## src/rtl/mem_stage_pkg.sv

```systemverilog
// Shared types for the MEM pipeline stage: word type, FSM states,
// load/store funct3 encodings and the pipeline control word.
package mem_stage_pkg;

    typedef logic [31:0] rv32i_word;

    typedef enum logic {IDLE, ACCESS} state_e;

    typedef enum logic [2:0] {
        LB  = 3'b000,
        LH  = 3'b001,
        LW  = 3'b010,
        LBU = 3'b100,
        LHU = 3'b101
    } load_funct3_e;

    typedef enum logic [2:0] {
        SB = 3'b000,
        SH = 3'b001,
        SW = 3'b010
    } store_funct3_e;

    typedef struct packed {
        logic       mem_read;
        logic       mem_write;
        logic [2:0] funct3;
        logic [4:0] rd;
        logic       load_regfile;
    } ctrl_t;

    // Instruction fields the stage keeps while a memory access is outstanding.
    typedef struct packed {
        rv32i_word pc;
        rv32i_word alu_out;
        rv32i_word rs2;
        logic      br_en;
        ctrl_t     ctrl;
    } exmem_t;

endpackage

```

## src/rtl/mem_stage_if.sv

```systemverilog
// EX/MEM inputs, data-memory port and MEM/WB outputs of the MEM stage.
// The stage itself uses the slave view; its environment uses the master view.
interface mem_stage_if;
    import mem_stage_pkg::*;

    logic      exmem_valid;
    ctrl_t     exmem_ctrl_word;
    rv32i_word exmem_pc;
    rv32i_word exmem_alu_out;
    rv32i_word exmem_rs2_out;
    logic      exmem_br_en;

    logic      dmem_read;
    logic      dmem_write;
    rv32i_word dmem_address;
    logic [3:0] dmem_mbe;
    rv32i_word dmem_wdata;
    rv32i_word dmem_rdata;
    logic      dmem_resp;

    logic      mem_stall;

    logic      memwb_valid;
    ctrl_t     memwb_ctrl_word;
    rv32i_word memwb_pc;
    rv32i_word memwb_alu_out;
    logic      memwb_br_en;
    rv32i_word memwb_rdata;
    logic      memwb_misaligned;

    modport slave (
        input  exmem_valid, exmem_ctrl_word, exmem_pc, exmem_alu_out,
               exmem_rs2_out, exmem_br_en, dmem_rdata, dmem_resp,
        output dmem_read, dmem_write, dmem_address, dmem_mbe, dmem_wdata,
               mem_stall, memwb_valid, memwb_ctrl_word, memwb_pc,
               memwb_alu_out, memwb_br_en, memwb_rdata, memwb_misaligned
    );

    modport master (
        output exmem_valid, exmem_ctrl_word, exmem_pc, exmem_alu_out,
               exmem_rs2_out, exmem_br_en, dmem_rdata, dmem_resp,
        input  dmem_read, dmem_write, dmem_address, dmem_mbe, dmem_wdata,
               mem_stall, memwb_valid, memwb_ctrl_word, memwb_pc,
               memwb_alu_out, memwb_br_en, memwb_rdata, memwb_misaligned
    );

endinterface

```

## src/rtl/mem_align.sv

```systemverilog
// Byte-lane steering for loads and stores: byte enables, store data shift,
// load extraction/extension and misalignment detection.
module mem_align
    import mem_stage_pkg::*;
(
    input  logic [2:0] funct3_i,
    input  logic [1:0] offset_i,
    input  logic       is_load_i,
    input  logic       is_store_i,
    input  rv32i_word  rs2_i,
    input  rv32i_word  rdata_i,
    output logic [3:0] mbe_o,
    output rv32i_word  wdata_o,
    output rv32i_word  load_o,
    output logic       misaligned_o
);

    logic [4:0] shamt;
    rv32i_word  shifted;

    assign shamt   = {offset_i, 3'b000};
    assign wdata_o = rs2_i << shamt;
    assign shifted = rdata_i >> shamt;

    assign misaligned_o = (is_load_i | is_store_i) &
                          (((funct3_i[1:0] == 2'b01) & offset_i[0]) |
                           ((funct3_i[1:0] == 2'b10) & (offset_i != 2'b00)));

    // NOTE: every output gets a default before the case so no latch is inferred.
    always_comb begin
        mbe_o = 4'b0000;
        if (is_store_i) begin
            case (funct3_i)
                SB:      mbe_o = 4'b0001 << offset_i;
                SH:      mbe_o = 4'b0011 << offset_i;
                default: mbe_o = 4'b1111;
            endcase
        end
    end

    always_comb begin
        load_o = shifted;
        case (funct3_i)
            LB:      load_o = {{24{shifted[7]}}, shifted[7:0]};
            LH:      load_o = {{16{shifted[15]}}, shifted[15:0]};
            LBU:     load_o = {24'b0, shifted[7:0]};
            LHU:     load_o = {16'b0, shifted[15:0]};
            default: load_o = shifted;
        endcase
    end

endmodule

```

## src/rtl/mem_stage.sv

```systemverilog
// MEM pipeline stage: passes non-memory ops through in one cycle and holds
// the pipeline while a data-memory access waits for its response.
module mem_stage
    import mem_stage_pkg::*;
(
    input  logic       clk,
    input  logic       rst,
    mem_stage_if.slave mem_if
);

    state_e     state_q, state_d;
    exmem_t     live, cur, lat_q, lat_d;
    logic       valid_q, valid_d, br_q, br_d, mis_q, mis_d;
    ctrl_t      ctrl_q, ctrl_d;
    rv32i_word  pc_q, pc_d, alu_q, alu_d, rdata_q, rdata_d;
    logic       cur_load, cur_store, live_mem_op, stall;
    logic [3:0] a_mbe;
    rv32i_word  a_wdata, a_load;
    logic       a_mis;

    assign live = '{pc:      mem_if.exmem_pc,
                    alu_out: mem_if.exmem_alu_out,
                    rs2:     mem_if.exmem_rs2_out,
                    br_en:   mem_if.exmem_br_en,
                    ctrl:    mem_if.exmem_ctrl_word};

    // While an access is outstanding the lanes are steered from the latched copy.
    assign cur         = (state_q == ACCESS) ? lat_q : live;
    assign cur_load    = cur.ctrl.mem_read;
    assign cur_store   = cur.ctrl.mem_write & ~cur.ctrl.mem_read;
    assign live_mem_op = mem_if.exmem_valid &
                         (live.ctrl.mem_read | live.ctrl.mem_write);

    mem_align u_align (
        .funct3_i     (cur.ctrl.funct3),
        .offset_i     (cur.alu_out[1:0]),
        .is_load_i    (cur_load),
        .is_store_i   (cur_store),
        .rs2_i        (cur.rs2),
        .rdata_i      (mem_if.dmem_rdata),
        .mbe_o        (a_mbe),
        .wdata_o      (a_wdata),
        .load_o       (a_load),
        .misaligned_o (a_mis)
    );

    always_comb begin
        state_d = state_q;
        lat_d   = lat_q;
        valid_d = 1'b0;
        ctrl_d  = ctrl_q;
        pc_d    = pc_q;
        alu_d   = alu_q;
        br_d    = br_q;
        rdata_d = rdata_q;
        mis_d   = mis_q;
        stall   = 1'b0;
        mem_if.dmem_read    = 1'b0;
        mem_if.dmem_write   = 1'b0;
        mem_if.dmem_address = '0;
        mem_if.dmem_mbe     = 4'b0000;
        mem_if.dmem_wdata   = '0;

        case (state_q)
            IDLE: begin
                if (live_mem_op && !a_mis) begin
                    lat_d   = live;
                    state_d = ACCESS;
                    stall   = 1'b1;
                end else if (mem_if.exmem_valid) begin
                    valid_d = 1'b1;
                    ctrl_d  = live.ctrl;
                    ctrl_d.load_regfile = live.ctrl.load_regfile & ~a_mis;
                    pc_d    = live.pc;
                    alu_d   = live.alu_out;
                    br_d    = live.br_en;
                    rdata_d = '0;
                    mis_d   = a_mis;
                end
            end
            ACCESS: begin
                mem_if.dmem_read    = cur_load;
                mem_if.dmem_write   = cur_store;
                mem_if.dmem_address = {lat_q.alu_out[31:2], 2'b00};
                mem_if.dmem_mbe     = a_mbe;
                mem_if.dmem_wdata   = cur_store ? a_wdata : '0;
                if (mem_if.dmem_resp) begin
                    valid_d = 1'b1;
                    ctrl_d  = lat_q.ctrl;
                    pc_d    = lat_q.pc;
                    alu_d   = lat_q.alu_out;
                    br_d    = lat_q.br_en;
                    rdata_d = cur_load ? a_load : '0;
                    mis_d   = 1'b0;
                    state_d = IDLE;
                end else begin
                    stall = 1'b1;
                end
            end
            default: state_d = IDLE;
        endcase
    end

    // NOTE: state registers use non-blocking assignment so all update together at the edge.
    always_ff @(posedge clk or negedge rst) begin
        if (!rst) begin
            state_q <= IDLE;
            lat_q   <= '0;
            valid_q <= 1'b0;
            ctrl_q  <= '0;
            pc_q    <= '0;
            alu_q   <= '0;
            br_q    <= 1'b0;
            rdata_q <= '0;
            mis_q   <= 1'b0;
        end else begin
            state_q <= state_d;
            lat_q   <= lat_d;
            valid_q <= valid_d;
            ctrl_q  <= ctrl_d;
            pc_q    <= pc_d;
            alu_q   <= alu_d;
            br_q    <= br_d;
            rdata_q <= rdata_d;
            mis_q   <= mis_d;
        end
    end

    // Upstream may still hold a memory op during reset; the stall must stay low.
    assign mem_if.mem_stall        = stall & rst;
    assign mem_if.memwb_valid      = valid_q;
    assign mem_if.memwb_ctrl_word  = ctrl_q;
    assign mem_if.memwb_pc         = pc_q;
    assign mem_if.memwb_alu_out    = alu_q;
    assign mem_if.memwb_br_en      = br_q;
    assign mem_if.memwb_rdata      = rdata_q;
    assign mem_if.memwb_misaligned = mis_q;

    a_no_read_write: assert property (@(posedge clk) disable iff (!rst)
        !(mem_if.exmem_valid && mem_if.exmem_ctrl_word.mem_read &&
          mem_if.exmem_ctrl_word.mem_write))
        else $error("mem_stage: mem_read and mem_write both set");

endmodule
```

## src/flat_wrapper.sv

```systemverilog
// flat-port wrapper written by rule: the top's interface ports become plain ports
module mem_stage_flat import mem_stage_pkg::*;
  (clk, rst, mem_if_exmem_valid, mem_if_exmem_ctrl_word, mem_if_exmem_pc, mem_if_exmem_alu_out, mem_if_exmem_rs2_out, mem_if_exmem_br_en, mem_if_dmem_rdata, mem_if_dmem_resp, mem_if_dmem_read, mem_if_dmem_write, mem_if_dmem_address, mem_if_dmem_mbe, mem_if_dmem_wdata, mem_if_mem_stall, mem_if_memwb_valid, mem_if_memwb_ctrl_word, mem_if_memwb_pc, mem_if_memwb_alu_out, mem_if_memwb_br_en, mem_if_memwb_rdata, mem_if_memwb_misaligned);
  mem_stage_if mem_if_i ();
  input  logic clk;
  input  logic rst;
  input wire logic [$bits(mem_if_i.exmem_valid)-1:0] mem_if_exmem_valid;
  input wire logic [$bits(mem_if_i.exmem_ctrl_word)-1:0] mem_if_exmem_ctrl_word;
  input wire logic [$bits(mem_if_i.exmem_pc)-1:0] mem_if_exmem_pc;
  input wire logic [$bits(mem_if_i.exmem_alu_out)-1:0] mem_if_exmem_alu_out;
  input wire logic [$bits(mem_if_i.exmem_rs2_out)-1:0] mem_if_exmem_rs2_out;
  input wire logic [$bits(mem_if_i.exmem_br_en)-1:0] mem_if_exmem_br_en;
  input wire logic [$bits(mem_if_i.dmem_rdata)-1:0] mem_if_dmem_rdata;
  input wire logic [$bits(mem_if_i.dmem_resp)-1:0] mem_if_dmem_resp;
  output wire logic [$bits(mem_if_i.dmem_read)-1:0] mem_if_dmem_read;
  output wire logic [$bits(mem_if_i.dmem_write)-1:0] mem_if_dmem_write;
  output wire logic [$bits(mem_if_i.dmem_address)-1:0] mem_if_dmem_address;
  output wire logic [$bits(mem_if_i.dmem_mbe)-1:0] mem_if_dmem_mbe;
  output wire logic [$bits(mem_if_i.dmem_wdata)-1:0] mem_if_dmem_wdata;
  output wire logic [$bits(mem_if_i.mem_stall)-1:0] mem_if_mem_stall;
  output wire logic [$bits(mem_if_i.memwb_valid)-1:0] mem_if_memwb_valid;
  output wire logic [$bits(mem_if_i.memwb_ctrl_word)-1:0] mem_if_memwb_ctrl_word;
  output wire logic [$bits(mem_if_i.memwb_pc)-1:0] mem_if_memwb_pc;
  output wire logic [$bits(mem_if_i.memwb_alu_out)-1:0] mem_if_memwb_alu_out;
  output wire logic [$bits(mem_if_i.memwb_br_en)-1:0] mem_if_memwb_br_en;
  output wire logic [$bits(mem_if_i.memwb_rdata)-1:0] mem_if_memwb_rdata;
  output wire logic [$bits(mem_if_i.memwb_misaligned)-1:0] mem_if_memwb_misaligned;
  assign mem_if_i.exmem_valid = mem_if_exmem_valid;
  assign mem_if_i.exmem_ctrl_word = mem_if_exmem_ctrl_word;
  assign mem_if_i.exmem_pc = mem_if_exmem_pc;
  assign mem_if_i.exmem_alu_out = mem_if_exmem_alu_out;
  assign mem_if_i.exmem_rs2_out = mem_if_exmem_rs2_out;
  assign mem_if_i.exmem_br_en = mem_if_exmem_br_en;
  assign mem_if_i.dmem_rdata = mem_if_dmem_rdata;
  assign mem_if_i.dmem_resp = mem_if_dmem_resp;
  assign mem_if_dmem_read = mem_if_i.dmem_read;
  assign mem_if_dmem_write = mem_if_i.dmem_write;
  assign mem_if_dmem_address = mem_if_i.dmem_address;
  assign mem_if_dmem_mbe = mem_if_i.dmem_mbe;
  assign mem_if_dmem_wdata = mem_if_i.dmem_wdata;
  assign mem_if_mem_stall = mem_if_i.mem_stall;
  assign mem_if_memwb_valid = mem_if_i.memwb_valid;
  assign mem_if_memwb_ctrl_word = mem_if_i.memwb_ctrl_word;
  assign mem_if_memwb_pc = mem_if_i.memwb_pc;
  assign mem_if_memwb_alu_out = mem_if_i.memwb_alu_out;
  assign mem_if_memwb_br_en = mem_if_i.memwb_br_en;
  assign mem_if_memwb_rdata = mem_if_i.memwb_rdata;
  assign mem_if_memwb_misaligned = mem_if_i.memwb_misaligned;
  mem_stage u_core (.clk(clk), .rst(rst), .mem_if(mem_if_i));
endmodule
```

## config.mk

```make
export PLATFORM = asap7
export DESIGN_NAME = mem_stage_flat
export DESIGN_NICKNAME = d
export VERILOG_FILES = /design/src/rtl/mem_stage_pkg.sv /design/src/rtl/mem_stage_if.sv /design/src/rtl/mem_align.sv /design/src/rtl/mem_stage.sv /design/src/flat_wrapper.sv
export SDC_FILE = /design/constraint.sdc
export NUM_CORES = 1
export LEC_CHECK = 0
export ABC_AREA = 1
export BUFFER_PORTS_ARGS = -buffer_cell BUFx2_ASAP7_75t_R
export CORE_MARGIN = 1.2
export CORE_UTILIZATION = 32
export CORNER = BC
export CTS_BUF_LIST = BUFx8_ASAP7_75t_R
export DETAILED_ROUTE_END_ITERATION = 8
export SYNTH_ARGS = -nofsm -noshare
export SYNTH_HDL_FRONTEND = slang
export SYNTH_SLANG_ARGS = --single-unit
```

## constraint.sdc

```tcl
# times in ps, capacitances in fF
create_clock -name clk -period 580 [get_ports clk]
set_input_delay 58 -clock clk [delete_from_list [all_inputs] [get_ports clk]]
set_output_delay 58 -clock clk [all_outputs]
set_load 5 [all_outputs]
```

## asap7_excerpts/config.mk

```make
# Excerpt of asap7/config.mk
# A value set with ?= is a default, which the design's own settings replace.
export DONT_USE_CELLS          = *x1p*_ASAP7* *xp*_ASAP7*
export DONT_USE_CELLS          += SDF* ICG*
export IO_PLACER_H             ?= M4
export IO_PLACER_V             ?= M5
export PLACE_DENSITY ?= 0.60
export MIN_ROUTING_LAYER       ?= M2
export MIN_CLK_ROUTING_LAYER   ?= M4
export MAX_ROUTING_LAYER       ?= M7
```

## asap7_excerpts/tech.lef

```lef
# Excerpt of asap7/lef/asap7_tech_1x_201209.lef
LAYER M1
  TYPE ROUTING ;
  DIRECTION VERTICAL ;
  PITCH 0.036 ;
  WIDTH 0.018 ;
END M1
LAYER M2
  TYPE ROUTING ;
  DIRECTION HORIZONTAL ;
  WIDTH 0.018 ;
  PITCH 0.045 0.036 ;
END M2
LAYER M3
  TYPE ROUTING ;
  DIRECTION VERTICAL ;
  PITCH 0.036 ;
  WIDTH 0.018 ;
END M3
LAYER M4
  TYPE ROUTING ;
  DIRECTION HORIZONTAL ;
  PITCH 0.048 ;
  WIDTH 0.024 ;
END M4
LAYER M5
  TYPE ROUTING ;
  DIRECTION VERTICAL ;
  PITCH 0.048 ;
  WIDTH 0.024 ;
END M5
LAYER M6
  TYPE ROUTING ;
  DIRECTION HORIZONTAL ;
  PITCH 0.064 ;
  WIDTH 0.032 ;
END M6
LAYER M7
  TYPE ROUTING ;
  DIRECTION VERTICAL ;
  PITCH 0.064 ;
  WIDTH 0.032 ;
  TYPE ROUTING ;
  DIRECTION VERTICAL ;
END M7
# Excerpt of asap7/lef/asap7sc7p5t_28_R_1x_220121a.lef
SITE asap7sc7p5t
  CLASS CORE ;
  SIZE 0.054 BY 0.270 ;
END asap7sc7p5t
```

## asap7_excerpts/setRC.tcl

```tcl
# Excerpt of asap7/setRC.tcl
# Resistance in kohm and capacitance in fF, per um of wire. Final timing uses extracted values instead.
set_layer_rc -layer M2 -resistance 4.62311E-02 -capacitance 1.84542E-01
set_layer_rc -layer M3 -resistance 3.63251E-02 -capacitance 1.53955E-01
set_layer_rc -layer M4 -resistance 2.03083E-02 -capacitance 1.89434E-01
set_layer_rc -layer M5 -resistance 1.93005E-02 -capacitance 1.71593E-01
set_layer_rc -layer M6 -resistance 1.18619E-02 -capacitance 1.76146E-01
set_layer_rc -layer M7 -resistance 1.25311E-02 -capacitance 1.47030E-01
set_wire_rc -signal -resistance 3.23151E-02 -capacitance 1.73323E-01
set_wire_rc -clock -resistance 5.13971E-02 -capacitance 1.44549E-01
```

## asap7_excerpts/cells.lib

```liberty
/* An excerpt, not the whole library; the values are those that the flow read. It holds, for a
   selection of cell families, the type with the most instances after synthesis of run 1. It also
   covers part of the worst setup path after layout of run 1. Some of that path's arcs have their
   delay table, in full. Further tables are examples, with their first few index points only. All
   files have the units and conditions of the first. Everything else is left out. */
/* asap7/lib/NLDM/asap7sc7p5t_AO_RVT_FF_nldm_211120.lib.gz */
library (asap7sc7p5t_AO_RVT_FF_nldm_211120) {
  delay_model : table_lookup;
  capacitive_load_unit (1,ff);
  leakage_power_unit : "1pW";
  time_unit : "1ps";
  voltage_unit : "1V";
  nom_temperature : 0;
  nom_voltage : 0.77;
  operating_conditions (PVT_0P77V_0C) {
    process : 1;
    temperature : 0;
    voltage : 0.77;
  }
  cell (AO21x1_ASAP7_75t_R) {
    area : 0.08748;
    leakage_power () {
      value : 82.0151;
    }
    pin (Y) {
      direction : output;
      function : "(A1 * A2) + (B)";
      max_capacitance : 46.08;
    }
    pin (A1) {
      direction : input;
      capacitance : 0.620008;
      rise_capacitance : 0.620008;
      fall_capacitance : 0.611597;
    }
    pin (A2) {
      direction : input;
      capacitance : 0.634173;
      rise_capacitance : 0.634173;
      fall_capacitance : 0.634001;
    }
    pin (B) {
      direction : input;
      capacitance : 0.634463;
      rise_capacitance : 0.626818;
      fall_capacitance : 0.634463;
    }
  }
}
/* asap7/lib/NLDM/asap7sc7p5t_INVBUF_RVT_FF_nldm_220122.lib.gz */
library (asap7sc7p5t_INVBUF_RVT_FF_nldm_211120) {
  lu_table_template (delay_template_7x7_x1) {
    variable_1 : input_net_transition;
    variable_2 : total_output_net_capacitance;
  }
  cell (BUFx3_ASAP7_75t_R) {
    area : 0.08748;
    pin (Y) {
      direction : output;
      function : "A";
      max_capacitance : 92.16;
      timing () {
        related_pin : "A";
        timing_sense : positive_unate;
        timing_type : combinational;
        cell_rise (delay_template_7x7_x1) {
          index_1 ("5, 10, 20, 40, 80, 160, 320");
          index_2 ("1.44, 2.88, 5.76, 11.52, 23.04, 46.08, 92.16");
          values ( \
            "11.5991, 13.2707, 16.1685, 21.4832, 31.7658, 52.1587, 92.8633", \
            "13.1278, 14.7776, 17.6644, 22.9715, 33.2555, 53.6453, 94.3518", \
            "15.8255, 17.495, 20.3944, 25.6585, 35.9459, 56.3511, 97.0527", \
            "19.397, 21.1285, 24.0605, 29.4169, 39.6587, 60.0748, 100.767", \
            "24.01, 25.8579, 28.8689, 34.2457, 44.549, 64.9698, 105.804", \
            "29.7434, 31.8028, 35.0564, 40.4207, 50.6544, 71.1613, 111.883", \
            "36.184, 38.5544, 42.1955, 48.0169, 58.3653, 78.6883, 119.356" \
          );
        }
      }
    }
    pin (A) {
      direction : input;
      capacitance : 0.693513;
      rise_capacitance : 0.693366;
      fall_capacitance : 0.693513;
    }
  }
}
/* asap7/lib/NLDM/asap7sc7p5t_SIMPLE_RVT_FF_nldm_211120.lib.gz */
library (asap7sc7p5t_SIMPLE_RVT_FF_nldm_250407) {
  power_lut_template (power_template_7x7) {
    variable_1 : input_transition_time;
    variable_2 : total_output_net_capacitance;
  }
  cell (NAND2x1_ASAP7_75t_R) {
    area : 0.08748;
    cell_leakage_power : 73.0228;
    leakage_power () {
      value : 73.0228;
    }
    pin (Y) {
      direction : output;
      function : "(!A) + (!B)";
      max_capacitance : 46.08;
    }
    pin (A) {
      direction : input;
      capacitance : 1.07898;
      rise_capacitance : 1.07898;
      fall_capacitance : 1.04531;
    }
    pin (B) {
      direction : input;
      capacitance : 1.08055;
      rise_capacitance : 1.07894;
      fall_capacitance : 1.08055;
    }
  }
  cell (NOR2x1_ASAP7_75t_R) {
    area : 0.08748;
    cell_leakage_power : 45.8729;
    leakage_power () {
      value : 45.8729;
    }
    pin (Y) {
      direction : output;
      function : "(!A * !B)";
      max_capacitance : 46.08;
      internal_power () {
        related_pin : "B";
        rise_power (power_template_7x7) {
          index_1 ("5, 10, 20");
          index_2 ("0.72, 1.44, 2.88");
          values ( \
            "0.582777, 0.596245, 0.607077", \
            "0.567803, 0.578972, 0.593691", \
            "0.565157, 0.570824, 0.580211" \
          );
        }
      }
    }
    pin (A) {
      direction : input;
      capacitance : 1.08944;
      rise_capacitance : 1.05275;
      fall_capacitance : 1.08944;
    }
    pin (B) {
      direction : input;
      capacitance : 1.10419;
      rise_capacitance : 1.10419;
      fall_capacitance : 1.10223;
    }
  }
}
/* asap7/lib/NLDM/asap7sc7p5t_SEQ_RVT_FF_nldm_220123.lib */
library (asap7sc7p5t_SEQ_RVT_FF_nldm_220123) {
  lu_table_template (delay_template_7x7) {
    variable_1 : input_net_transition;
    variable_2 : total_output_net_capacitance;
  }
  power_lut_template (passive_power_template_7x1) {
    variable_1 : input_transition_time;
  }
  cell (DFFASRHQNx1_ASAP7_75t_R) {
    area : 0.37908;
    leakage_power () {
      value : 190.671;
    }
    pin (QN) {
      direction : output;
      function : "IQN";
      max_capacitance : 46.08;
      timing () {
        related_pin : "CLK";
        timing_sense : non_unate;
        timing_type : rising_edge;
        cell_rise (delay_template_7x7) {
          index_1 ("5, 10, 20, 40, 80, 160, 320");
          index_2 ("0.72, 1.44, 2.88, 5.76, 11.52, 23.04, 46.08");
          values ( \
            "36.9439, 40.4758, 46.3054, 55.9834, 72.4464, 103.23, 163.707", \
            "38.459, 42.001, 47.8334, 57.5094, 74.0094, 104.727, 165.441", \
            "41.1668, 44.7092, 50.5411, 60.2201, 76.7139, 107.432, 168.159", \
            "45.1073, 48.6359, 54.4694, 64.1477, 80.6348, 111.372, 172.001", \
            "50.24, 53.786, 59.6159, 69.2883, 85.7843, 116.456, 177.253", \
            "56.9003, 60.432, 66.263, 75.9417, 92.3965, 123.158, 183.723", \
            "64.9872, 68.507, 74.3301, 83.9773, 100.474, 131.281, 191.669" \
          );
        }
      }
    }
    pin (CLK) {
      direction : input;
      capacitance : 0.503152;
      rise_capacitance : 0.503152;
      fall_capacitance : 0.502958;
      internal_power () {
        when : "(!D * !RESETN * !SETN * !QN)";
        rise_power (passive_power_template_7x1) {
          index_1 ("5, 10, 20");
          values ( \
            "0.3345, 0.32966, 0.324972" \
          );
        }
      }
    }
    pin (D) {
      direction : input;
      capacitance : 0.623429;
      rise_capacitance : 0.623429;
      fall_capacitance : 0.620511;
    }
    pin (RESETN) {
      direction : input;
      capacitance : 0.802909;
      rise_capacitance : 0.802909;
      fall_capacitance : 0.800303;
    }
    pin (SETN) {
      direction : input;
      capacitance : 1.16446;
      rise_capacitance : 1.16211;
      fall_capacitance : 1.16446;
    }
    ff (IQN,IQNN) {
      clear : "!SETN";
      clocked_on : "CLK";
      next_state : "!D";
      preset : "!RESETN";
    }
  }
}
```

=== Word-level counts from Yosys, hierarchy flattened ===
Index checks and enable logic that the tools add are counted.

* Add/subtract/negate cells: 0
* Multiplexer cells: 42
* Shift operators: 4
* Equality and inequality tests: 8
* Bitwise operators: 13
* $mul: 0
* Reduce and logical (&&, ||, !) cells: 6
* $lt $le $gt $ge: 0
* Divide/modulo/power cells: 0

{| class="wikitable"
|+ Operators with widths
! kind !! number
|-
| $mux 32 || 13
|-
| $pmux 32 s2 || 3
|-
| $pmux 32 s4 || 1
|-
| $mux 46 || 1
|-
| $mux 11 || 3
|-
| $shl 32x5->32 || 1
|-
| $shr 32x5->32 || 1
|-
| $pmux 11 s2 || 1
|-
| $mux 1 || 13
|-
| $mux 4 || 2
|-
| $pmux 1 s2 || 4
|-
| $pmux 4 s2 || 1
|-
| $and 1x1->1 || 7
|-
| $eq 3x3->1 const B || 2
|-
| $ne 2x2->1 const B || 3
|-
| $shl 1x2->4 const A || 1
|-
| $shl 2x2->4 const A || 1
|-
| $eq 3x1->1 const B || 1
|-
| $logic_not 3->1 || 1
|-
| $not 1->1 || 3
|-
| $or 1x1->1 || 3
|-
| $reduce_and 3->1 || 1
|-
| $eq 2x1->1 const B || 1
|-
| $eq 2x2->1 const B || 1
|-
| 4 further kinds || 4
|}

* RAM bits: 0
* Bits of input ports: 144
* Bits in registers: 219
* ROM bits: 0
* Latch bits: 0
* Output and inout port bits: 181
* Memories kept: 0

=== Depth between registers and ports, before layout ===
Gate-level depths: netlist of run 1.

* Depth after elaboration: 10
* Depth in mapped cells: 13
* Depth with buffers taken out: 10

=== Hierarchy ===
From an unflattened synthesis of run 1, not the netlist that was laid out.

* Cells, all modules: 1488
* Area, all modules: 198.142 µm²

{| class="wikitable"
|+ Modules (own cells, without submodules)
! module !! cells each !! instances !! area each (µm²) !! sequential area each (µm²)
|-
| mem_stage || 1234 || 1 || 172.073 || 83.019
|-
| mem_align || 254 || 1 || 26.069 || 0.000
|}

=== Worst setup path after synthesis of run 1 ===
No wires, ideal clock.

* Path type: register to output
* From: reg u_core.state_q
* To: out mem_if_mem_stall
* Data arrival time: 229.4 ps
* Slack: 292.6 ps
* Buffers on the path: 4
* Cell stages (with the launch flop): 12
* Cells stage by stage: DFFASRHQNx1 BUFx6f BUFx12f BUFx12f NOR2x1 AOI21x1 NAND2x1 AOI21x1 OAI21x1 NAND2x2 BUFx6f AND2x2

* Longest elaborated chain between the ends: 10
* Elaborated cells on any way between the ends: 17

{| class="wikitable"
|+ RTL lines
! item !! RTL line !! text
|-
| from (decl) || mem_stage.sv:11 || <nowiki>state_e state_q, state_d;</nowiki>
|-
| from (signal assigned) || mem_stage.sv:117 || <nowiki>state_q <= state_d;</nowiki>
|-
| $mux 46 || mem_stage.sv:28 || <nowiki>assign cur = (state_q == ACCESS) ? lat_q : live;</nowiki>
|-
| $eq 2x1->1, or another cell as far along || mem_align.sv:26 || <nowiki>(((funct3_i[1:0] == 2'b01) & offset_i[0]) |</nowiki>
|-
| $and 1x1->1, on equally long branches || mem_align.sv:26, mem_align.sv:27, mem_stage.sv:30 ||
|-
| $or 1x1->1, on equally long branches || mem_align.sv:26, mem_align.sv:25 ||
|-
| $and 1x1->1 || mem_align.sv:25 || <nowiki>assign misaligned_o = (is_load_i | is_store_i) &</nowiki>
|-
| $logic_not 1->1 || mem_stage.sv:66 || <nowiki>if (live_mem_op && !a_mis) begin</nowiki>
|-
| $logic_and 1x1->1 || mem_stage.sv:66 ||
|-
| $mux 1 || mem_stage.sv:66 ||
|-
| $pmux 1 s2 * || mem_stage.sv:64 || <nowiki>case (state_q)</nowiki>
|-
| net u_core.stall || mem_stage.sv:16 || <nowiki>logic cur_load, cur_store, live_mem_op, stall;</nowiki>
|-
| $and 1x1->1 * || mem_stage.sv:130 || <nowiki>assign mem_if.mem_stall = stall & rst;</nowiki>
|-
| to (decl) || flat_wrapper.sv:20 || <nowiki>output wire logic [$bits(mem_if_i.mem_stall)-1:0] mem_if_mem_stall;</nowiki>
|}

Mark *: on every way through the listed nets, which the timed path passes. The rest lies on a longest branch.

=== Worst setup path in the final report of run 1 ===
* From: reg u_core.state_q
* To: out mem_if_dmem_wdata[26]

* Longest elaborated chain between the ends: 5
* Elaborated cells on any way between the ends: 6

{| class="wikitable"
|+ RTL lines
! item !! RTL line !! text
|-
| parallel branches: the longest is 4 deep, another holds $mux 46 || n/a ||
|-
| $mux 32 * || mem_stage.sv:64 ||
|-
| to (decl) || flat_wrapper.sv:19 || <nowiki>output wire logic [$bits(mem_if_i.dmem_wdata)-1:0] mem_if_dmem_wdata;</nowiki>
|}

Every way passes the cells marked *.

=== Use of the excerpt's cells after synthesis of run 1 ===
{| class="wikitable"
|+ Instances and area
! cell !! number !! area of all instances (µm²)
|-
| NOR2x1 || 255 || 22.307
|-
| AO21x1 || 232 || 20.295
|-
| DFFASRHQNx1 || 219 || 83.019
|-
| NAND2x1 || 205 || 17.933
|-
| BUFx3 || 10 || 0.875
|-
| other types (22) || 516 || 46.350
|-
| all cells || 1437 || 190.779
|}

=== Slew, load and delay along the final worst setup path of run 1 ===
With extracted wires. A load is pins plus wire; the timer also models wire resistance, so a delay can differ from the table's value at that load.

* Path type: register to output
* Clock arrival at the launching flip-flop: 65.0 ps

{| class="wikitable"
|+ Arcs
! cell !! pins !! edge in and out !! wire delay to the input (ps) !! input transition (ps) !! fanout !! load (fF) !! cell delay (ps) !! arrival at the output (ps)
|-
| DFFASRHQNx1 || CLK -> QN || rise -> rise || 0.0 || 11.7 || 15 || 21.07 || 97.0 || 161.9
|-
| NOR2x2 || A -> Y || rise -> fall || 5.1 || 140.6 || 6 || 9.23 || 42.5 || 209.5
|-
| NOR2x2 || A -> Y || fall -> rise || 0.8 || 55.7 || 23 || 20.61 || 41.0 || 251.3
|-
| BUFx3 || A -> Y || rise -> rise || 3.2 || 74.4 || 48 || 47.58 || 50.8 || 305.3
|-
| AND2x2 || B -> Y || rise -> rise || 28.9 || 139.2 || 1 || 1.30 || 30.6 || 364.7
|-
| AOI21x1 || B -> Y || rise -> fall || 0.1 || 11.2 || 2 || 1.70 || 8.8 || 373.6
|-
| AO32x1 || B2 -> Y || fall -> fall || 0.3 || 38.2 || 1 || 0.80 || 31.1 || 405.0
|-
| BUFx2 || A -> Y || fall -> fall || 0.1 || 9.7 || 1 || 5.53 || 20.2 || 425.3
|}

* Data arrival time: 426.1 ps
* Data required time: 522.0 ps
* Slack: 95.9 ps

==> results of run 1 <==
[layer usage]
| metal | wire, um | part of all wire (%) | up-vias | GRT usage, % |
|---|---|---|---|---|
| M3 | 2234 | 45 | 850 | 15.02 |
| M6 | 0 | 0 | 0 | 0 |
| M7 | 0 | 0 | - | 0 |
| M1 | - | - | 5339 | - |
| M5 | 235 | 4.7 | 2 | 2.358 |
| M2 | 1927 | 39 | 7948 | 18.90 |
| M4 | 605 | 12 | 196 | 4.005 |
[Yosys cell counts]
library cell  count
OR2x2             1
AO22x1           10
NAND2x1         205
NOR2x2            5
OA21x2           21
OAI21x1         159
OA211x2           2
NAND2x2           2
TIELOx1           1
NOR3x1            2
BUFx3            10
DFFASRHQNx1     219
AND3x1           12
BUFx2            72
INVx1           133
AO21x1          232
TIEHIx1           1
AND2x2           42
BUFx6f           13
INVx2             1
AND2x4            1
OR4x1             1
AO32x1            6
AOI21x1          22
NOR2x1          255
BUFx4f            7
BUFx12f           2
[worst max path at each step]
stage / endpoint / slack, ps / cells past startpoint
finish: mem_if_dmem_wdata[26] / 96 / 7
global route: mem_if_mem_stall / 80 / 9
CTS: mem_if_mem_stall / 94 / 9
detailed placement: u_core.mem_if.memwb_alu_out[11]$_DFFE_PN0P_ / 154 / 8
floorplan: mem_if_mem_stall / 293 / 11
global placement: u_core.mem_if.memwb_alu_out[12]$_DFFE_PN0P_ / 161 / 8
[flip-flops by register name, indices dropped and copies added (netlist names)]
signal,cells
u_core.lat_q,108
u_core.mem_if.memwb_alu_out,32
u_core.mem_if.memwb_pc,32
u_core.mem_if.memwb_rdata,32
u_core.mem_if.memwb_ctrl_word,11
u_core.mem_if.memwb_br_en,1
u_core.mem_if.memwb_misaligned,1
u_core.mem_if.memwb_valid,1
u_core.state_q,1
[through the flow]
step           cell area (um2)  setup slack (ps)  hold slack [ps]
2_1_floorplan            200.4             292.6            36.84
3_3_place_gp             222.0             161.5            37.98
3_5_place_dp             222.0             154.4            38.01
4_1_cts                  228.7             93.85            1.519
5_1_grt                  229.4             80.42           0.4289
6_report                 229.4             95.94            6.138
[area by class of cell]
type	instances	area (um2)
Multi-Input combinational cell	978	92.63
Timing Repair Buffer	345	26.32
Tap cell	178	5.190
Inverter	134	5.876
Clock inverter	15	0.7290
Tie cell	221	9.667
Fill cell	2986	355.9
Clock buffer	34	5.949
Sequential cell	219	83.02
[power by group through the flow]
| stage | clock [uW] | combinational, uW | sequential (uW) |
|---|---|---|---|
| floorplan | 0 | 1980 | 1090 |
| global placement | 0 | 2300 | 1110 |
| detailed placement | 0 | 2310 | 1120 |
| CTS | 497 | 2310 | 1110 |
| global route | 520 | 2420 | 1120 |
| finish | 488 | 2310 | 1110 |
[logic make-up (layout without fill, tap and decap cells)]
logic type,Yosys count,after routing,synth area share [%]
simple gates,526,526,24.45
flops,219,219,43.52
other cells,2,221,0.04585
buf+inv,238,528,7.986
compound gates,452,452,24.00
==> metrics.txt, run 1 <==
outcome finished, final reports clean; Int Power approximately 2000 uW; critical path arrival 426 ps; most common cell after layout, fill and taps aside BUFx2; critical-path cell list NOR2x2 > NOR2x2 > BUFx3 > AND2x2 > AOI21x1 > AO32x1 > BUFx2; Routed Antenna Nets 0; depth of the worst register-to-register path 11; Pwr Total approximately 4000 uW; P_leak 0.1083 uW; internal reg-to-reg setup slack 147 ps; register area share after synthesis 43.52%; post_cts resized 0; vias in the first global route 12990; CTS Hold Bufs 0; critical path required time approximately 520 ps; Clock transition at path regs about 12 ps; Buf+Inv Stages, Crit Path 2; Crit path max-delay family simple AND/OR/NAND/NOR gates; Die Area about 720 um2; hpwl dp 3629 um; launch point of the critical path u_core.state_q$_DFF_PN0_; final WL about 5000 um; clock latency on the worst-skew pair 65 ps; RSZ-0062 raised after global routing false; flops & latches, synth between 200 and 250; drt wl/cell around 2.4 um; syn avg cell area 0.1328 um2; area share of the largest cell type after synthesis 43.52%; count of unique library cells instantiated by Yosys 27; GRT Util Overall 8.173%; DR iter-0 viols 276; leading area contributor after synthesis DFFASRHQNx1; non-filler instance count after layout around 2100; GPL Wtd Cong between 0.5 and 0.6; DR vias/cell 6.749; Post-CTS Setup Bufs 0; Final min period 484.1 ps; Final Max Tran Viols 0; top post-synthesis cells by area DFFASRHQNx1 44%, NOR2x1 12%, AO21x1 11%, OAI21x1 9.7%, NAND2x1 9.4%; io pins roughly 330; Die Y about 27 um; clock share of power 12.5%; logic gate share of total power 59.2%; R2R Path End u_core.mem_if.memwb_alu_out[17]$_DFFE_PN0P_; CTS sink cnt 219; # setup viols final 0; DRC 0; wire length of the first global-routing pass 7610 um; Fmax 2066 MHz; CP max FO 48; fin util 39.19%; total gr overflow 0; Mapped Cells around 1400; VDD IR-drop max 5126 uV; Slew HR 10.89%; Pre-antenna DRT Iters 4; Hold Crit Start mem_if_exmem_alu_out[16]; Final Hold Vio Count 0; proportion of layout cells with a drive suffix above 1 between 20% and 30%; Initial Util 32.60%; Slowest cell on crit path DFFASRHQNx1; Max-Cap Viols 0; Synth-to-Final Area Change 20.23%; Power Dens Cells between 15000 and 20000 nW/um2; Net Sw Frac 47.66%; critical path startpoint category flop; Inserted Diodes 0; final net count 2072; Critical R2R Launch u_core.state_q$_DFF_PN0_; H-tree levels 1; Slew @ Worst Pin 285.2 ps; crit-path most repeated cell NOR2x2; Synth warnings 1; setup tns final 0 ps; total CTS buffers 29; clk root buf BUFx8; Crit path largest cell delay 97 ps; via count 14340; most frequent cells in the layout 322 x BUFx2, 254 x NOR2x1, 232 x AO21x1, 219 x DFFASRHQNx1, 219 x TIEHIx1; largest net degree at the start of global routing 120; Placed Cells incl. Taps 2072; FP Rows 89; kind of critical path flop to primary output; synthesized area ~190 um2; Worst Skew 4.125 ps; Hold Path Stages 2; Hold Crit Class input port to flop; switching pwr 1862 uW; Seq pwr share between 20 and 30%; Core ar. 585.2 um2; CTS tree built; Max Buffers Root-to-Sink 3; period utilisation layout 83.46%; DIE WIDTH 26.82 um; IO Port Bufs roughly 320; Crit. End Element primary output; Hold EP u_core.lat_q[60]$_DFFE_PN0P_
No activity file was read; power rests on OpenSTA's default activity.
==> inputs of run 2 (changes only) <==
==> constraint.sdc (replaced) <==
# times in ps, capacitances in fF
create_clock -name clk -period 464 [get_ports clk]
set_input_delay 46.4 -clock clk [delete_from_list [all_inputs] [get_ports clk]]
set_output_delay 46.4 -clock clk [all_outputs]
set_load 5 [all_outputs]
==> run 2 against run 1 <==
Sequential power rose by 24%. Die area unchanged. First-iteration DRC count did not move. Setup slack got worse by 66 ps. Final cell count rose by 5.0%. Register-to-register slack got worse by 68 ps. Combinational power grew 27%. Utilization grew 1.3 points. Hold slack got worse by 2.8 ps.
==> metrics.txt, run 2 (synthesized netlist as in run 1, its figures left out) <==
launch point of the critical path u_core.state_q$_DFF_PN0_; DR iter-0 viols 276; DR vias/cell 6.659; Int Power approximately 2600 uW; DIE WIDTH 26.82 um; Final Hold Vio Count 0; Fmax 2304 MHz; final net count 2179; io pins between 300 and 400; clock latency on the worst-skew pair 65 ps; internal reg-to-reg setup slack just under 80 ps; post_cts resized 0; GRT Util Overall 8.214%; Worst Skew 4.075 ps; Pwr Total 4910 uW; clk root buf BUFx8; IO Port Bufs 322; depth of the worst register-to-register path 9; total CTS buffers 28; footprint of the multi-input gates 92.63 um2; M3 WL post-DR 2303 um; largest net degree at the start of global routing 102; max reg flops 108; critical path arrival 388 ps; Slew @ Worst Pin 250.5 ps; switching pwr ~2300 uW; Net Sw Frac 47.46%; Inserted Diodes 0; outcome finished, final reports clean; H-tree levels 1; vias in the first global route 13860; Die Y 26.82 um; proportion of layout cells with a drive suffix above 1 27.57%; Initial Util 32.60%; Hold Crit Class input port to asynchronous set/reset pin; critical path startpoint category flop; Slew HR 21.71%; RSZ-0062 raised after global routing false; Clock transition at path regs 11 ps; Max-Cap Viols 0; drt wl/cell about 2.3 um; P_leak ~0.11 uW; final WL 5045 um; routed wl M4 542 um; VDD IR-drop max 5349 uV; clock share of power between 10% and 20%; Final Max Tran Viols 0; Core ar. 585.2 um2; Synth-to-Final Area Change 24.24%; via count 14860; logic gate share of total power 59.6%; total gr overflow 0; M2 wire length 1995 um; Pre-antenna DRT Iters 4; most frequent cells in the layout 430 x BUFx2, 254 x NOR2x1, 232 x AO21x1, 219 x DFFASRHQNx1, 219 x TIEHIx1; Power Dens Cells just over 20000 nW/um2; critical path required time 418 ps; Final min period 434.0 ps; Die Area 719.1 um2; FP Rows 89; crit path to mem_if_dmem_mbe[3]; largest register by flop count u_core.lat_q; kind of critical path flop to primary output; # fillers 2948; R2R Path End u_core.lat_q[59]$_DFFE_PN0P_; register area 83.02 um2; wire length of the first global-routing pass 7738 um; hpwl dp 3635 um; Max Buffers Root-to-Sink 3; Routed Antenna Nets 0; CTS sink cnt 219; Top Layer Used M5; Seq pwr share 28.1%; period utilisation layout 93.53%; CTS tree built; Critical R2R Launch u_core.state_q$_DFF_PN0_; Crit. End Element primary output; GPL Wtd Cong 0.5513; Hold WS 3.308 ps; # setup viols final 0; CP max FO 100; setup tns final 0 ps; DRC 0; most common cell after layout, fill and taps aside BUFx2
[run 2: cell types whose count changed in the layout (fill, tap and decap cells not counted), sizes merged]
cell  previous run  this run
INV            149       148
BUF            379       487
[run 2: area by class of cell]
class,instances,area share [%]
flip-flops and latches,219,35.02
multi-input cells,978,39.08
tie cells,221,4.078
repair buffers,453,14.35
inverters,134,2.479
well taps,178,2.190
clock inverters,14,0.2891
clock buffers,34,2.510
[run 2: timing repair]
action	in CTS	in global routing
hold buffers	108	1
hold endpoints to repair	108	8
setup buffers	0	0
[run 2: worst max-delay path, stage by stage, from the launching register on]
cell and delay (ps):
DFFASRHQNx1 84, BUFx6f 36, BUFx6f 22, NAND2x1 34, OAI21x1 26, OR2x2 26
AND2x2 17, INVx1 13, OAI21x1 10, BUFx2 21
[run 2: how the worst min path moves through the flow]
| stage | depth (start not counted) | end | slack, ps | start |
|---|---|---|---|---|
| floorplan | 0 | u_core.lat_q[0]$_DFFE_PN0P_ | 29 | rst |
| global placement | 1 | u_core.mem_if.memwb_rdata[18]$_DFFE_PN0P_ | 38 | u_core.mem_if.memwb_rdata[18]$_DFFE_PN0P_ |
| detailed placement | 1 | u_core.mem_if.memwb_rdata[5]$_DFFE_PN0P_ | 38 | u_core.mem_if.memwb_rdata[5]$_DFFE_PN0P_ |
| CTS | 1 | u_core.mem_if.memwb_pc[4]$_DFFE_PN0P_ | 0.2 | rst |
| global route | 3 | u_core.lat_q[32]$_DFFE_PN0P_ | 2 | mem_if_exmem_rs2_out[20] |
| finish | 2 | u_core.lat_q[80]$_DFFE_PN0P_ | 3 | rst |
[run 2: through the flow]
| step | std cells | utilization, % | setup slack (ps) | cell area [um2] |
|---|---|---|---|---|
| finish | 2231 | 40.50 | 30.03 | 237.0 |
| global route | 2231 | 40.50 | 10.09 | 237.0 |
| CTS | 2230 | 40.49 | 29.52 | 237.0 |
| detailed placement | 2074 | 38.01 | 94.65 | 222.4 |
| global placement | 2074 | 38.01 | 99.58 | 222.4 |
| floorplan | 1656 | - | 188.2 | 200.4 |
[run 2: metal layers]
metal / global-route usage [%] / vias to the layer above
M4: 2.784 / 192
M6: 0 / 0
M7: 0 / -
M1: - / 5553
M2: 19.53 / 8247
M3: 15.73 / 864
M5: 2.210 / 0
[run 2: power groups by stage]
stage          Clock, uW  Sequential (uW)  Combinational (uW)
6_report             604             1380                2930
5_1_grt              643             1400                3070
4_1_cts              619             1380                2930
3_5_place_dp           0             1390                2900
3_3_place_gp           0             1390                2880
2_1_floorplan          0             1360                2470
==> inputs of run 3 (changes only) <==
--- a/config.mk
+++ b/config.mk
@@ -5,7 +5,7 @@
 export SDC_FILE = /design/constraint.sdc
 export NUM_CORES = 1
 export LEC_CHECK = 0
-export ABC_AREA = 1
+export ABC_AREA = 0
 export BUFFER_PORTS_ARGS = -buffer_cell BUFx2_ASAP7_75t_R
 export CORE_MARGIN = 1.2
 export CORE_UTILIZATION = 32
==> run 3 against run 2 <==
Synthesized area fell by 8.4%. Combinational power fell by 19%. Global-route usage hardly changed. Total power down 12%. Clock skew fell by 0.43 ps. Hold slack better by 1.3 ps. Largest cell class is now registers. First-iteration DRC count grew 20%. The run now ends with max-slew violations unresolved. Utilization rose by 0.42 points. Routed wire length is 7.1% lower. Non-clock buffer count increased by 6. Design area down 6.5%.
==> metrics.txt, run 3 <==
failing checks max-slew violations; Die Y 25.77 um; most frequent cells in the layout 440 x BUFx2, 232 x AO21x1, 219 x DFFASRHQNx1, 219 x TIEHIx1, 191 x NOR2x1; DR iter-0 viols 332; CTS tree built; Final Hold Vio Count 0; IO Port Bufs between 300 and 400; Critical R2R Launch u_core.state_q$_DFF_PN0_; CTS sink cnt 219; Final Max Tran Viols 26; kind of critical path flop to primary output; DR vias/cell between 6 and 7; area share of the largest cell type after synthesis roughly 48%; proportion of layout cells with a drive suffix above 1 40.61%; critical path startpoint category flop; Slew HR -5.184%; register area share after synthesis 47.50%; leading area contributor after synthesis DFFASRHQNx1; Initial Util 32.26%; syn avg cell area 0.1374 um2; Inserted Diodes 0; Core ar. 541.7 um2; final WL 4687 um; top post-synthesis cells by area DFFASRHQNx1 48%, AO21x1 12%, NOR2x1 9.6%, OA21x2 6.5%, OR2x2 4.1%; Routed Antenna Nets 0; internal reg-to-reg setup slack ~50 ps; via count 14120; Post-synth top cells 232 x AO21x1, 219 x DFFASRHQNx1, 191 x NOR2x1, 134 x INVx1, 111 x OA21x2; critical path arrival 380 ps; largest net degree at the start of global routing approximately 110; total CTS buffers 28; Async S/R FF share, synth 100.0%; top-count cell post-synth AO21x1; critical path required time 418 ps; flops & latches, synth 219; hpwl dp 3309 um; Pre-antenna DRT Iters 4; count of unique library cells instantiated by Yosys 32; Pwr Total 4340 uW; outcome complete, but fails checks; Max Buffers Root-to-Sink 3; total gr overflow 0; largest register by flop count u_core.lat_q; synthesized area 174.8 um2; clk root buf BUFx8; Final min period 426.4 ps; Hold Crit Class input port to flop; vias in the first global route about 13000; launch point of the critical path u_core.state_q$_DFF_PN0_; FP Rows 86; max reg flops 108; H-tree levels 1; ys flop type DFFASRHQNx1; drt wl/cell 2.256 um; Post-CTS Setup Bufs 0; final net count 2032; most common cell after layout, fill and taps aside BUFx2; crit path to mem_if_dmem_wdata[27]; Synth warnings 1; wire length of the first global-routing pass about 7100 um; DIE WIDTH 25.77 um; GRT Util Overall just over 8%; VDD IR-drop max 3626 uV; Mapped Cells ~1300; io pins 325; Synth-to-Final Area Change 26.85%; period utilisation layout about 92%; depth of the worst register-to-register path 7; P_leak 0.1100 uW; Fmax 2345 MHz; # setup viols final 0; DRC 0; RSZ-0062 raised after global routing false; Worst Skew 3.641 ps; Slew @ Worst Pin 336.6 ps; CP max FO 95; Clock transition at path regs 12 ps; R2R Path End u_core.lat_q[97]$_DFFE_PN0P_; Crit. End Element primary output; clock latency on the worst-skew pair 65 ps; Power Dens Cells 19580 nW/um2; Max-Cap Viols 0; Die Area between 600 and 700 um2; GPL Wtd Cong 0.5602; setup tns final 0 ps
[run 3: changes by cell type after synthesis, moves of 15 or more]
cell / before / now
NAND2x1: 205 / 35
AOI21x1: 22 / 2
OA21x2: 21 / 111
BUFx2: 72 / 55
NOR2x1: 255 / 191
AO221x1: 0 / 15
OR2x2: 1 / 82
OA211x2: 2 / 35
BUFx3: 10 / 25
OAI21x1: 159 / 3
AND3x1: 12 / 54
[run 3: cell families after synthesis]
| family | Yosys count | share of synthesized area (%) |
|---|---|---|
| other | 2 | 0.05005 |
| flip-flops | 219 | 47.50 |
| XOR/XNOR | 2 | 0.1835 |
| AND/OR/NAND/NOR | 401 | 20.21 |
| AO/OA/AOI/OAI | 421 | 23.88 |
| buffers and inverters | 227 | 8.184 |
[run 3: what timing repair did]
| item | CTS | global route |
|---|---|---|
| gates resized for setup | 0 | 1 |
| endpoints found under the setup margin | 0 | 1 |
| hold buffers | 117 | 2 |
| hold endpoints to repair | 135 | 2 |
[run 3: where the power goes]
part | switching, uW | internal (uW)
logic | 1280 | 1080
clock network | 267 | 310
registers | 218 | 1190
[run 3: how the worst min path moves through the flow]
stage	from	to	slack (ps)	depth (start not counted)
floorplan	rst	u_core.lat_q[0]$_DFFE_PN0P_	29	0
global placement	u_core.mem_if.memwb_misaligned$_DFFE_PN0P_	u_core.mem_if.memwb_misaligned$_DFFE_PN0P_	39	1
detailed placement	u_core.mem_if.memwb_misaligned$_DFFE_PN0P_	u_core.mem_if.memwb_misaligned$_DFFE_PN0P_	39	1
CTS	mem_if_dmem_rdata[28]	u_core.mem_if.memwb_rdata[28]$_DFFE_PN0P_	0.07	2
global route	mem_if_exmem_alu_out[12]	u_core.lat_q[56]$_DFFE_PN0P_	0.6	3
finish	mem_if_dmem_rdata[29]	u_core.mem_if.memwb_rdata[29]$_DFFE_PN0P_	5	2
[run 3: final cells by class]
cell class | count | area, um2
Clock inverter | 17 | 0.8602
Multi-Input combinational cell | 824 | 77.51
Timing Repair Buffer | 459 | 34.28
Tie cell | 221 | 9.667
Sequential cell | 219 | 83.02
Inverter | 135 | 5.919
Clock buffer | 31 | 5.424
Fill cell | 2754 | 320.0
Tap cell | 172 | 5.016
[run 3: critical path, cell delays in order (launching register included)]
cell	delay [ps]
DFFASRHQNx1	84
BUFx6f	38
NOR2x1	34
AND3x1	54
OA211x2	51
AO21x1	17
BUFx2	20
[run 3: per-layer routing]
layer | routed length, um | track usage, %
M2 | 1847 | 19.25
M3 | 2152 | 15.91
M4 | 441 | 2.547
M5 | 245 | 2.709
M6 | 0 | 0
M7 | 0 | 0
[run 3: per-stage QoR]
| step | cell area, um2 | hold WS (ps) | cells | utilization (%) | setup WS (ps) |
|---|---|---|---|---|---|
| after floorplan | 184.4 | 29.50 | 1491 | - | 199.2 |
| after global placement | 206.4 | 38.89 | 1910 | 38.09 | 85.27 |
| after detailed placement | 206.4 | 39.01 | 1910 | 38.09 | 80.14 |
| after CTS | 221.2 | 0.07271 | 2075 | 40.83 | 17.68 |
| after global routing | 221.7 | 0.5924 | 2078 | 40.93 | 15.20 |
| final | 221.7 | 4.601 | 2078 | 40.93 | 37.57 |
